===== config.mk =====
export PLATFORM = asap7
export DESIGN_NAME = conditional_logic
export DESIGN_NICKNAME = d
export VERILOG_FILES = /design/src/rtl/arm_pkg.sv /design/src/rtl/cond_check.sv /design/src/rtl/conditional_logic.sv
export SDC_FILE = /design/constraint.sdc
export NUM_CORES = 1
export LEC_CHECK = 0
export BUFFER_PORTS_ARGS = -buffer_cell BUFx2_ASAP7_75t_R
export CELL_PAD_IN_SITES_DETAIL_PLACEMENT = 2
export CELL_PAD_IN_SITES_GLOBAL_PLACEMENT = 2
export CORE_MARGIN = 0.5
export CORE_UTILIZATION = 29
export CORNER = BC
export CTS_CLUSTER_DIAMETER = 10
export CTS_CLUSTER_SIZE = 12
export DETAILED_ROUTE_END_ITERATION = 7
export GPL_ROUTABILITY_DRIVEN = 0
export PLACE_DENSITY = 0.78
export SLEW_MARGIN = 5
export SYNTH_ARGS = -nofsm -noshare
export SYNTH_HDL_FRONTEND = slang
export SYNTH_SLANG_ARGS = --single-unit

===== constraint.sdc =====
# times in ps, capacitances in fF
create_clock -name clk -period 260 [get_ports clk]
set_clock_uncertainty 10 [all_clocks]
set_input_delay 13 -clock clk [delete_from_list [all_inputs] [get_ports clk]]
set_output_delay 13 -clock clk [all_outputs]
set_load 0.5 [all_outputs]

===== src/rtl/arm_pkg.sv =====
// Shared ARM ISA definitions: condition-code encodings and NZCV flag bit positions.
package arm_pkg;

   typedef enum logic [3:0] {
      COND_EQ = 4'b0000,
      COND_NE = 4'b0001,
      COND_CS = 4'b0010,
      COND_CC = 4'b0011,
      COND_MI = 4'b0100,
      COND_PL = 4'b0101,
      COND_VS = 4'b0110,
      COND_VC = 4'b0111,
      COND_HI = 4'b1000,
      COND_LS = 4'b1001,
      COND_GE = 4'b1010,
      COND_LT = 4'b1011,
      COND_GT = 4'b1100,
      COND_LE = 4'b1101,
      COND_AL = 4'b1110,
      COND_NV = 4'b1111
   } cond_e;

   localparam int unsigned FLAG_N = 3;
   localparam int unsigned FLAG_Z = 2;
   localparam int unsigned FLAG_C = 1;
   localparam int unsigned FLAG_V = 0;

endpackage


===== src/rtl/cond_check.sv =====
// Combinational evaluation of an instruction condition field against stored NZCV flags.
module cond_check
   import arm_pkg::*;
(
   input  logic [3:0] Cond,
   input  logic [3:0] Flags,
   output logic       CondEx
);

   logic n, z, c, v;

   assign n = Flags[FLAG_N];
   assign z = Flags[FLAG_Z];
   assign c = Flags[FLAG_C];
   assign v = Flags[FLAG_V];

   always_comb begin
      CondEx = 1'b0;
      case (cond_e'(Cond))
         COND_EQ: CondEx = z;
         COND_NE: CondEx = ~z;
         COND_CS: CondEx = c;
         COND_CC: CondEx = ~c;
         COND_MI: CondEx = n;
         COND_PL: CondEx = ~n;
         COND_VS: CondEx = v;
         COND_VC: CondEx = ~v;
         COND_HI: CondEx = c & ~z;
         COND_LS: CondEx = ~c | z;
         COND_GE: CondEx = (n == v);
         COND_LT: CondEx = (n != v);
         COND_GT: CondEx = ~z & (n == v);
         COND_LE: CondEx = z | (n != v);
         COND_AL: CondEx = 1'b1;
         COND_NV: CondEx = 1'b0;
         default: CondEx = 1'b0;
      endcase
   end

endmodule


===== src/rtl/conditional_logic.sv =====
// Conditional-execution unit: holds NZCV in two separately enabled groups and gates
// the decoder's PC, register and memory write requests with the evaluated condition.
module conditional_logic
   import arm_pkg::*;
(
   input  logic       clk,
   input  logic       rst,
   input  logic       PCS,
   input  logic       RegW,
   input  logic       MemW,
   input  logic [1:0] FlagW,
   input  logic [3:0] Cond,
   input  logic [3:0] ALUFlags,
   output logic       PCSrc,
   output logic       RegWrite,
   output logic       MemWrite
);

   logic [1:0] nz_q, nz_d;
   logic [1:0] cv_q, cv_d;
   logic [3:0] flags;
   logic       cond_ex;
   logic [1:0] flag_write;

   assign flags = {nz_q, cv_q};

   cond_check u_cond_check (
      .Cond   (Cond),
      .Flags  (flags),
      .CondEx (cond_ex)
   );

   // Evaluation uses stored flags only, so an update is visible from the next cycle.
   assign flag_write = FlagW & {cond_ex, cond_ex};

   always_comb begin
      nz_d = nz_q;
      cv_d = cv_q;
      if (flag_write[1]) nz_d = ALUFlags[FLAG_N:FLAG_Z];
      if (flag_write[0]) cv_d = ALUFlags[FLAG_C:FLAG_V];
   end

   always_ff @(posedge clk or negedge rst) begin
      if (!rst) begin
         nz_q <= '0;
         cv_q <= '0;
      end else begin
         nz_q <= nz_d;
         cv_q <= cv_d;
      end
   end

   assign PCSrc    = PCS  & cond_ex;
   assign RegWrite = RegW & cond_ex;
   assign MemWrite = MemW & cond_ex;

endmodule


After elaboration in Yosys (flattened, before gate mapping)
Cells that the tools add are included.

Bits of input ports: 15. Word-level logic and storage cells: 33. Flip-flop bits (word level): 4. Output and inout port bits: 3.

Bitwise gates (word level): 12. Reductions and logical operators: 1. Eq/ne operators: 17. Muxes and demuxes: 1.

Operators with widths (count): $eq A4 B4 Y1 const B (8); $eq A4 B3 Y1 const B (4); $pmux W1 S16 (1); $eq A4 B2 Y1 const B (2); $and A1 B1 Y1 (5); $eq A4 B1 Y1 const B (1); $logic_not A4 Y1 (1); $not A1 Y1 (4); $and A2 B2 Y2 (1); $or A1 B1 Y1 (2); $eq A1 B1 Y1 (1); $ne A1 B1 Y1 (1).

Longest topological paths before layout
Gate-level depths: netlist of the first run.

Depth after elaboration: 4. Gate-level depth with buffers: 9. Mapped depth without buffers: 7.

Cells and area by module
From an unflattened synthesis of the first run, not the netlist that was laid out.

Cells, all modules: 59. Area total of the unflattened synthesis: 7.057 µm².

By module, submodules not included: cond_check (seq. area each 0.000 µm², times used 1, area each 3.747 µm², cells an instance 36); conditional_logic (seq. area each 1.516 µm², times used 1, area each 3.310 µm², cells an instance 23).

Worst setup path after synthesis of the first run
No wires, ideal clock.

Path kind: register -> register. From: register nz_q[1]. To: register nz_q[0]. Stages on the path, launching flop included: 9. Setup slack: 41.6 ps. Path buffers: 1. Clock period less this slack: 218.4 ps. Setup time: 14.6 ps. Arrival: 193.7 ps. Required time: 235.4 ps. Path through: DFFASRHQNx1 > XNOR2x1 > AOI21x1 > OA21x2 > OA211x2 > OR4x1 > BUFx6f > NAND2x1 > AO21x2.

Longest elaborated chain between the ends: 4. Elaborated cells on any way between the ends: 7. Classes of those cells: eq/ne: 2; mux: 1; bitwise: 4.

RTL lines: start, declared (line conditional_logic.sv:19) `logic [1:0] nz_q, nz_d;`; start signal, assigned (line conditional_logic.sv:48) `nz_q <= nz_d;`; $ne A1 B1 Y1 or $eq A1 B1 Y1 (tied branches); $or A1 B1 Y1 or $and A1 B1 Y1 (tied branches) (line cond_check.sv:33, cond_check.sv:32); $pmux W1 S16 (*) (line cond_check.sv:19) `case (cond_e'(Cond))`; $and A2 B2 Y2 (*) (line conditional_logic.sv:34) `assign flag_write = FlagW & {cond_ex, cond_ex};`.

Mark *: on every way between the ends. The rest lies on a longest branch, timed or not. A chain may end at the register's enable or synchronous reset.

Worst setup path after layout of the first run
From: register cv_q[0]. To: output port MemWrite.

Longest elaborated chain between the ends: 4. Elaborated cells on any way between the ends: 7. Classes of those cells: eq/ne: 2; mux: 1; bitwise: 4.

RTL lines: start, declared (line conditional_logic.sv:20) `logic [1:0] cv_q, cv_d;`; start signal, assigned (line conditional_logic.sv:49) `cv_q <= cv_d;`; $ne A1 B1 Y1 or $eq A1 B1 Y1 (tied branches); $or A1 B1 Y1 or $and A1 B1 Y1 (tied branches) (line cond_check.sv:33, cond_check.sv:32); $pmux W1 S16 (*) (line cond_check.sv:19); $and A1 B1 Y1 (*) (line conditional_logic.sv:55) `assign MemWrite = MemW & cond_ex;`; end, declared (line conditional_logic.sv:16) `output logic MemWrite`.

Marks and branches as above.

==> flow_metrics.env, run 1 <==
export IMPL_status="complete, no violations"
export IMPL_hold_path_class="in2reg"
export IMPL_grt_use_m2=0.129
export IMPL_ios=18
export IMPL_cp_max_fo=9
export IMPL_grt_max_degree=10
export IMPL_power_switching_w=0.0000719
export IMPL_dieArea_um2=34.0
export IMPL_clockBufferDepth=2
export IMPL_portBuffers=17
export IMPL_cp_required_ps=237
export IMPL_drt_iter0_markers=19
export IMPL_power_frac_comb=0.590
export IMPL_slew_violations=0
export IMPL_top_usage_layer="M3"
export IMPL_post_dp_cell_area_um2=8.56
export IMPL_wl_per_cell_um=1.32
export IMPL_finalHoldViolCount=0
export IMPL_slew_headroom=0.904
export IMPL_ant_nets=0
export IMPL_ys_warn_count=1
export IMPL_period_minus_slack_ps=245
export IMPL_grt_pass1_vias=659
export IMPL_h_tree_depth=1
export IMPL_worstMarginPinSlew_ps=30.8
export IMPL_cts_tree="done"
export IMPL_worstSetupPathType="reg2out"
export IMPL_vdd_drop_max_v=0.00413
export IMPL_timing_fmax_ghz=4.08
export IMPL_grt_pass1_wl_um=265
export IMPL_n_fill_cell=162
export IMPL_grt_overflow=0
export IMPL_clockRootBuffer="BUFx2"
export IMPL_power_share_sequential=0.280
export IMPL_globalRouteTotalUtil=0.0632
export IMPL_synth_top_flop_cell="DFFASRHQNx1"
export IMPL_row_count=17
export IMPL_p_per_area_mw_per_mm2=20400
export IMPL_ys_seq_area_frac=0.224
export IMPL_syn_avg_cell_area_um2=0.115
export IMPL_ys_ff_latch=4
export IMPL_remaining_drc_errors=0
export IMPL_p_leak_nw=5.09
export IMPL_internal_power_w=0.000115
export IMPL_yosysTopAreaCell="DFFASRHQNx1"
export IMPL_ys_top_cells_by_area="DFFASRHQNx1 (22%), BUFx6f (8.6%), AOI21x1 (6.9%)"
export IMPL_fin_nets=100
export IMPL_critPathCaptureType="output port"
export IMPL_post_drt_via_cell_ratio=5.17
export IMPL_grt_use_m3=0.135
export IMPL_yosys_top_cells_count="INVx1 (9), AND3x1 (5)"
export IMPL_cts_made_buffers=3
export IMPL_syn_to_final_growth_pct=35.5
export IMPL_synth_top_cell_area_share=0.224
export IMPL_synth_cell_types=23
export IMPL_yosysMostFrequentCell="INVx1"
export IMPL_dp_hpwl_um=127
export IMPL_synthCells=59
export IMPL_initial_core_util=0.311
export IMPL_setup_viol=0
export IMPL_sw_frac_of_total=0.384
export IMPL_insertion_delay_ps=25
export IMPL_first_pass_iters=2
export IMPL_worst_ep_arrival_time_ps=222
export IMPL_rsz0062_at_grt="no"
export IMPL_vias=605
export IMPL_n_antenna_cell=0
export IMPL_drive_above_1_share=0.506
export IMPL_drt_wl_total_um=154
export IMPL_clk_pin_slew_ps=7
export IMPL_drv_cap=0
export IMPL_final_area_um2=9.19
export IMPL_async_reset_ff_frac=1.00
export IMPL_cts_sinks=4
export IMPL_m4_usage=0.0173
export IMPL_startpoint_type="register"
export IMPL_clockPowerShare=0.130
export IMPL_period_share=0.943
export IMPL_setup_tns_ps=0
export IMPL_synth_area_um2=6.78
export IMPL_core_area_um2=21.8
export IMPL_die_w_um=5.84
export IMPL_fp_dieH_um=5.84
[power groups by stage]
stage | Sequential, W | Clock (W) | Combinational, W
floorplan | 0.0000556 | 0 | 0.0000867
detailed placement | 0.0000582 | 0 | 0.0000953
CTS | 0.0000546 | 0.0000249 | 0.000104
global placement | 0.0000580 | 0 | 0.0000943
global route | 0.0000535 | 0.0000256 | 0.000116
finish | 0.0000524 | 0.0000244 | 0.000110
[final timing paths]
check                            startpoint  endpoint  slack (ps)  cells past startpoint
min in group asynchronous               rst   cv_q[1]           6                      4
worst min-delay path            ALUFlags[1]   cv_q[1]           1                      3
worst max-delay path                cv_q[0]  MemWrite          15                      7
worst max register to register      cv_q[0]   nz_q[1]          39                      7
worst min register to register      cv_q[1]   cv_q[1]          51                      2
max in group asynchronous               rst   nz_q[0]         222                      4
[state kept, by name, summed over array words and instances, names as in the netlist]
register and flops:
cv_q 2, nz_q 2
[layout by cell type (no fill, tap or decap)]
master / count
OR4x2: 3
BUFx3: 2
XNOR2x1: 1
INVx1: 9
NAND2x1: 4
AOI21x1: 4
AO21x2: 4
AND2x4: 1
DFFASRHQNx1: 4
AND3x1: 5
AND5x1: 1
AO32x1: 1
OR3x4: 1
OA211x2: 1
AO21x1: 4
TIEHIx1: 4
OR3x1: 2
NOR2x1: 1
BUFx2: 23
AND2x2: 4
AND4x2: 1
OA21x2: 2
NOR3x1: 1
[worst max-delay path: stages (launching register included)]
cell         delay (ps)
DFFASRHQNx1          49
XNOR2x1              21
AOI21x1              13
NOR3x1               14
OA211x2              23
OR4x2                43
AND2x2               20
BUFx2                13
[kinds of logic after synthesis]
kind of cell           after synthesis  share of synthesized area
flip-flops                           4                      0.224
AO/OA/AOI/OAI                       16                      0.245
other                                1                    0.00645
AND/OR/NAND/NOR                     24                      0.355
XOR/XNOR                             1                     0.0258
buffers and inverters               13                      0.144
[layer usage]
metal | wire, um | vias up
M1 | - | 244
M2 | 61 | 325
M3 | 82 | 28
M4 | 6 | 8
M5 | 3 | 0
M6 | 0 | 0
M7 | 0 | -
[repair_timing]
item | 4_1_cts | 5_1_grt
setup buffers | 1 | 1
hold buffers | 3 | 0
pin swaps | 0 | 0
endpoints found under the hold margin | 4 | 0
endpoints found under the setup margin | 3 | 3
gates cloned | 0 | 0
resized for setup | 0 | 1
[metrics by stage]
stage                     hold WS (ps)  utilization  setup WS, ps  power, W  instances
after floorplan                  -13.9            -          41.6  0.000142         62
after global placement         -0.0528        0.392          26.0  0.000152        109
after detailed placement        -0.304        0.392          23.0  0.000154        109
after CTS                        0.536        0.416         0.755  0.000184        116
after global routing             0.847        0.421          7.48  0.000196        117
final                            0.990        0.421          14.9  0.000187        117
[layout make-up]
class                   count  area, um2  share of cell area
clock buffers               3      0.219              0.0238
inverters                   9      0.394              0.0429
multi-input cells          41       4.26               0.463
flip-flops and latches      4       1.52               0.165
well taps                  34      0.991               0.108
tie cells                   4      0.175              0.0190
repair buffers             22       1.63               0.178
Note: power is estimated with default switching activity, not from simulation.
==> run 2, diff against run 1 <==
Settings changed: PLACE_DENSITY 0.78 to 0.8.
==> run 2 against run 1 <==
Wire length decreased by 1.3%. Sequential share of layout area rose by 0.16 points. Total power decreased by 2.8%. Critical path depth unchanged. Combinational power decreased by 7%. Maximum frequency decreased by 2.9%. Clock power about the same. Sequential power is 6.1% higher. Global-route usage down 0.33 points. Design area fell by 0.95%. Die area did not move. Count of clock-buffer cells in the layout did not move. Critical path type unchanged. Critical endpoint unchanged. Largest cell class unchanged.
==> flow_metrics.env, run 2 (same netlist as run 1, synthesis figures left out) <==
export IMPL_grt_overflow=0
export IMPL_core_area_um2=21.8
export IMPL_whs_ps=1.13
export IMPL_layout_commonest_cell="BUFx2"
export IMPL_m3WireLength_um=81
export IMPL_dieArea_um2=34.0
export IMPL_setup_viol=0
export IMPL_cts_made_buffers=3
export IMPL_post_drt_via_cell_ratio=4.89
export IMPL_slowest_delay_ps=54
export IMPL_power_total_w=0.000182
export IMPL_vias=567
export IMPL_grt_use_m3=0.127
export IMPL_reg_top3="cv_q x2, nz_q x2"
export IMPL_clockRootBuffer="BUFx2"
export IMPL_clockBufferDepth=2
export IMPL_p_leak_nw=5.01
export IMPL_m4WireLength_um=11
export IMPL_die_w_um=5.84
export IMPL_remaining_drc_errors=0
export IMPL_first_pass_iters=2
export IMPL_fp_dieH_um=5.84
export IMPL_final_cell_mix="BUFx2 (23), INVx1 (9), AND3x1 (5)"
export IMPL_globalRouteTotalUtil=0.0599
export IMPL_sw_frac_of_total=0.386
export IMPL_clk_pin_slew_ps=8
export IMPL_cts_sinks=4
export IMPL_ios=18
export IMPL_startpoint_type="register"
export IMPL_portBuffers=17
export IMPL_cp_num_buf_inv=1
export IMPL_initial_core_util=0.311
export IMPL_cts_tree="done"
export IMPL_internal_power_w=0.000112
export IMPL_status="complete, no violations"
export IMPL_critPathTopFamily="simple AND/OR/NAND/NOR gates"
export IMPL_clockPowerShare=0.136
export IMPL_critPathCaptureType="output port"
export IMPL_timing_fmax_ghz=3.96
export IMPL_drt_wl_total_um=152
export IMPL_p_per_area_mw_per_mm2=20000
export IMPL_insertion_delay_ps=25
export IMPL_syn_to_final_growth_pct=34.2
export IMPL_fin_nets=99
export IMPL_top_usage_layer="M3"
export IMPL_period_minus_slack_ps=253
export IMPL_worstSetupPathType="reg2out"
export IMPL_power_frac_comb=0.559
export IMPL_slew_headroom=0.870
export IMPL_grt_max_degree=10
export IMPL_drive_above_1_share=0.500
export IMPL_cp_cell_sequence="XNOR2x1 -> AOI21x1 -> NOR3x1 -> OA211x2 -> OR4x2 -> AND2x2 -> BUFx2"
export IMPL_rsz0062_at_grt="no"
export IMPL_worstMarginPinSlew_ps=41.6
export IMPL_grt_use_m2=0.116
export IMPL_cp_max_fo=9
export IMPL_power_share_sequential=0.305
export IMPL_grt_pass1_vias=623
export IMPL_period_share=0.971
export IMPL_setup_tns_ps=0
export IMPL_worst_ep_arrival_time_ps=230
export IMPL_h_tree_depth=1
export IMPL_m2_length_um=56
export IMPL_drt_iter0_markers=10
export IMPL_finalHoldViolCount=0
export IMPL_cp_required_ps=237
export IMPL_wl_per_cell_um=1.31
export IMPL_drv_cap=0
export IMPL_n_antenna_cell=0
export IMPL_m4_usage=0.0235
export IMPL_power_switching_w=0.0000702
export IMPL_placed_cells=109
export IMPL_grt_pass1_wl_um=255
export IMPL_ant_nets=0
export IMPL_vdd_drop_max_v=0.00333
export IMPL_dp_hpwl_um=128
export IMPL_hold_path_class="in2reg"
export IMPL_slew_violations=0
export IMPL_row_count=17
export IMPL_critical_path_slowest_cell="DFFASRHQNx1"
export IMPL_instances_no_fill=116
run 2: changes by cell type in the layout (fill, tap and decap cells not counted), sizes merged:
cell | previous run | this run
BUF | 25 | 24
run 2: area by class of cell:
class                      count  area (um2)
clock buffer                   3       0.219
fill                         156        12.7
inverter                       9       0.394
multi-input combinational     41        4.26
sequential                     4        1.52
tap                           34       0.991
tie                            4       0.175
timing repair buffer          21        1.55
run 2: path summary, 6_finish.rpt:
| path | startpoint | endpoint | slack (ps) | cells after the start |
|---|---|---|---|---|
| max | cv_q[0] | MemWrite | 7 | 7 |
| min | ALUFlags[3] | nz_q[1] | 1 | 3 |
| max reg2reg | cv_q[0] | nz_q[1] | 33 | 7 |
| min reg2reg | cv_q[1] | cv_q[1] | 48 | 2 |
| max in group asynchronous | rst | cv_q[1] | 222 | 4 |
| min in group asynchronous | rst | nz_q[1] | 7 | 4 |
run 2: worst reg2reg max path, stage delays in order (launching register included):
cell and delay [ps]:
DFFASRHQNx1 54, XNOR2x1 23, AOI21x1 13, NOR3x1 14
OA211x2 23, OR4x2 43, NAND2x1 16, AO21x2 17
run 2: repair_timing:
action	in CTS	in global routing
hold buffers	3	0
setup buffers	0	1
endpoints found under the hold margin	4	0
pin swaps	0	0
resized for setup	1	0
endpoints found under the setup margin	3	3
run 2: through the flow:
step,util,setup slack (ps),instance area (um2)
3_5_place_dp,0.392,23.8,8.56
5_1_grt,0.417,0.0814,9.10
6_report,0.417,7.43,9.10
3_3_place_gp,0.392,26.0,8.56
4_1_cts,0.413,3.37,9.01
2_1_floorplan,-,41.6,6.91
run 2: layer usage:
layer  part of all wire  vias to the layer above
M1                    -                      242
M2                 0.37                      292
M3                 0.53                       26
M4                0.072                        7
M5                0.020                        0
M6                    0                        0
M7                    0                        -
run 2: power groups by stage:
stage / Clock, W / Sequential, W / Combinational (W)
2_1_floorplan: 0 / 0.0000556 / 0.0000867
3_3_place_gp: 0 / 0.0000575 / 0.0000941
3_5_place_dp: 0 / 0.0000578 / 0.0000948
4_1_cts: 0.0000251 / 0.0000574 / 0.0000966
5_1_grt: 0.0000258 / 0.0000572 / 0.000107
6_report: 0.0000247 / 0.0000556 / 0.000102
==> run 3, diff against run 2 <==
==> constraint.sdc (replaced) <==
# times in ps, capacitances in fF
create_clock -name clk -period 260 [get_ports clk]
set_clock_uncertainty 10 [all_clocks]
set_input_delay 65 -clock clk [delete_from_list [all_inputs] [get_ports clk]]
set_output_delay 65 -clock clk [all_outputs]
set_load 0.5 [all_outputs]
==> run 3 against run 2 <==
The flow now finishes with violations (setup timing). Die area is the same. Critical path depth grew 1. Sequential cell count is the same. Via count grew 16%. Non-clock buffer count grew 9. Count of clock-buffer cells in the layout is the same. Highest routed layer unchanged. Largest power group unchanged. Total power grew 17%. Critical endpoint unchanged.
==> flow_metrics.env, run 3 (same netlist as run 1, synthesis figures left out) <==
export IMPL_status="finished with violations"
export IMPL_violations="setup timing"
export IMPL_post_drt_via_cell_ratio=5.26
export IMPL_reg_top3="cv_q x2, nz_q x2"
export IMPL_clockRootBuffer="BUFx2"
export IMPL_worstMarginPinSlew_ps=33.8
export IMPL_vdd_drop_max_v=0.00379
export IMPL_portBuffers=17
export IMPL_cts_hold_buffers=0
export IMPL_clockBufferDepth=2
export IMPL_final_util=0.473
export IMPL_h_tree_depth=1
export IMPL_cts_made_buffers=3
export IMPL_rr_worst_depth=9
export IMPL_slew_violations=0
export IMPL_fin_ws_ps=-32.1
export IMPL_syn_to_final_growth_pct=52.0
export IMPL_grt_pass1_vias=682
export IMPL_cts_tree="done"
export IMPL_startpoint_type="primary input"
export IMPL_globalRouteTotalUtil=0.0687
export IMPL_r2r_start="cv_q[0]"
export IMPL_worst_ep_arrival_time_ps=217
export IMPL_ios=18
export IMPL_m4_usage=0.0124
export IMPL_cp_required_ps=185
export IMPL_fp_dieH_um=5.84
export IMPL_dp_hpwl_um=152
export IMPL_grt_pass1_wl_um=291
export IMPL_top_usage_layer="M3"
export IMPL_drv_cap=0
export IMPL_fin_nets=108
export IMPL_row_count=17
export IMPL_insertion_delay_ps=25
export IMPL_cts_sinks=4
export IMPL_critPathCaptureType="output port"
export IMPL_reg2reg_setup_slack_ps=21
export IMPL_timing_fmax_ghz=3.42
export IMPL_whs_ps=24.3
export IMPL_p_leak_nw=6.20
export IMPL_vias=658
export IMPL_period_minus_slack_ps=292
export IMPL_cp_max_fo=7
export IMPL_first_pass_iters=2
export IMPL_layout_commonest_cell="BUFx3"
export IMPL_n_antenna_cell=0
export IMPL_grt_use_m2=0.134
export IMPL_power_total_w=0.000212
export IMPL_p_per_area_mw_per_mm2=20600
export IMPL_final_cell_mix="BUFx3 (16), BUFx2 (14), INVx1 (8)"
export IMPL_grt_use_m3=0.155
export IMPL_wl_per_cell_um=1.42
export IMPL_ant_nets=0
export IMPL_grt_max_degree=9
export IMPL_rsz0062_at_grt="yes"
export IMPL_setup_viol=3
export IMPL_drt_iter0_markers=19
export IMPL_core_area_um2=21.8
export IMPL_clk_pin_slew_ps=7
export IMPL_hold_path_class="in2async"
export IMPL_period_share=1.12
export IMPL_initial_core_util=0.311
export IMPL_grt_overflow=0
export IMPL_reg2reg_to="nz_q[1]"
export IMPL_slew_headroom=0.894
export IMPL_drive_above_1_share=0.549
export IMPL_dieArea_um2=34.0
export IMPL_remaining_drc_errors=0
export IMPL_worstSetupPathType="in2out"
export IMPL_finalHoldViolCount=0
export IMPL_drt_wl_total_um=177
export IMPL_die_w_um=5.84
## run 3: changes by cell type in the layout (fill, tap and decap cells not counted)
cell,change
BUFx3,+15
BUFx2,-9
AND2x2,-3
AND2x4,+3
BUFx4f,+2
BUFx6f,+1
INVx1,-1
INVx2,+1
OR4x1,+1
OR4x2,-1
## run 3: repair_timing
action / 4_1_cts / 5_1_grt
cloned: 0 / 0
setup buffers: 1 / 0
gates resized for setup: 8 / 2
setup endpoints to repair: 3 / 3
pin swaps: 7 / 7
## run 3: how the worst max path moves through the flow
stage	startpoint	endpoint	slack, ps
final	Cond[2]	MemWrite	-32
after global placement	Cond[3]	MemWrite	-36
after global routing	cv_q[0]	PCSrc	-37
after detailed placement	Cond[3]	MemWrite	-39
after CTS	cv_q[0]	PCSrc	-31
after floorplan	Cond[2]	MemWrite	-13
## run 3: critical path: stages
cell and delay [ps]:
BUFx3 15, AND2x4 15, AOI21x1 10, OA21x2 19, OA211x2 22, OR4x1 37
AND2x4 20, BUFx3 11
## run 3: cell type report
| cell class | count | area [um2] |
|---|---|---|
| Fill cell | 163 | 11.5 |
| Multi-Input combinational cell | 41 | 4.42 |
| Timing Repair Buffer | 30 | 2.58 |
| Sequential cell | 4 | 1.52 |
| Tap cell | 34 | 0.991 |
| Inverter | 9 | 0.408 |
| Clock buffer | 3 | 0.219 |
| Tie cell | 4 | 0.175 |
## run 3: metal layers
layer  wire length [um]  up-vias
M1                    -      260
M2                   68      363
M3                   93       28
M4                    9        7
M5                    5        0
M6                    0        0
M7                    0        -
## run 3: per-stage QoR
step | TNS (ps) | instance area [um2] | setup slack, ps | instances
2_1_floorplan | -36.3 | 7.32 | -12.7 | 62
4_1_cts | -93.0 | 10.2 | -31.1 | 125
3_3_place_gp | -116 | 9.78 | -35.7 | 121
6_report | -94.5 | 10.3 | -32.1 | 125
3_5_place_dp | -136 | 9.78 | -38.6 | 121
5_1_grt | -110 | 10.3 | -37.0 | 125
## run 3: power by group
part	switching [W]	total, W	internal [W]
Combinational	0.0000564	0.000135	0.0000788
Clock	0.00000875	0.0000239	0.0000152
Sequential	0.0000133	0.0000534	0.0000401
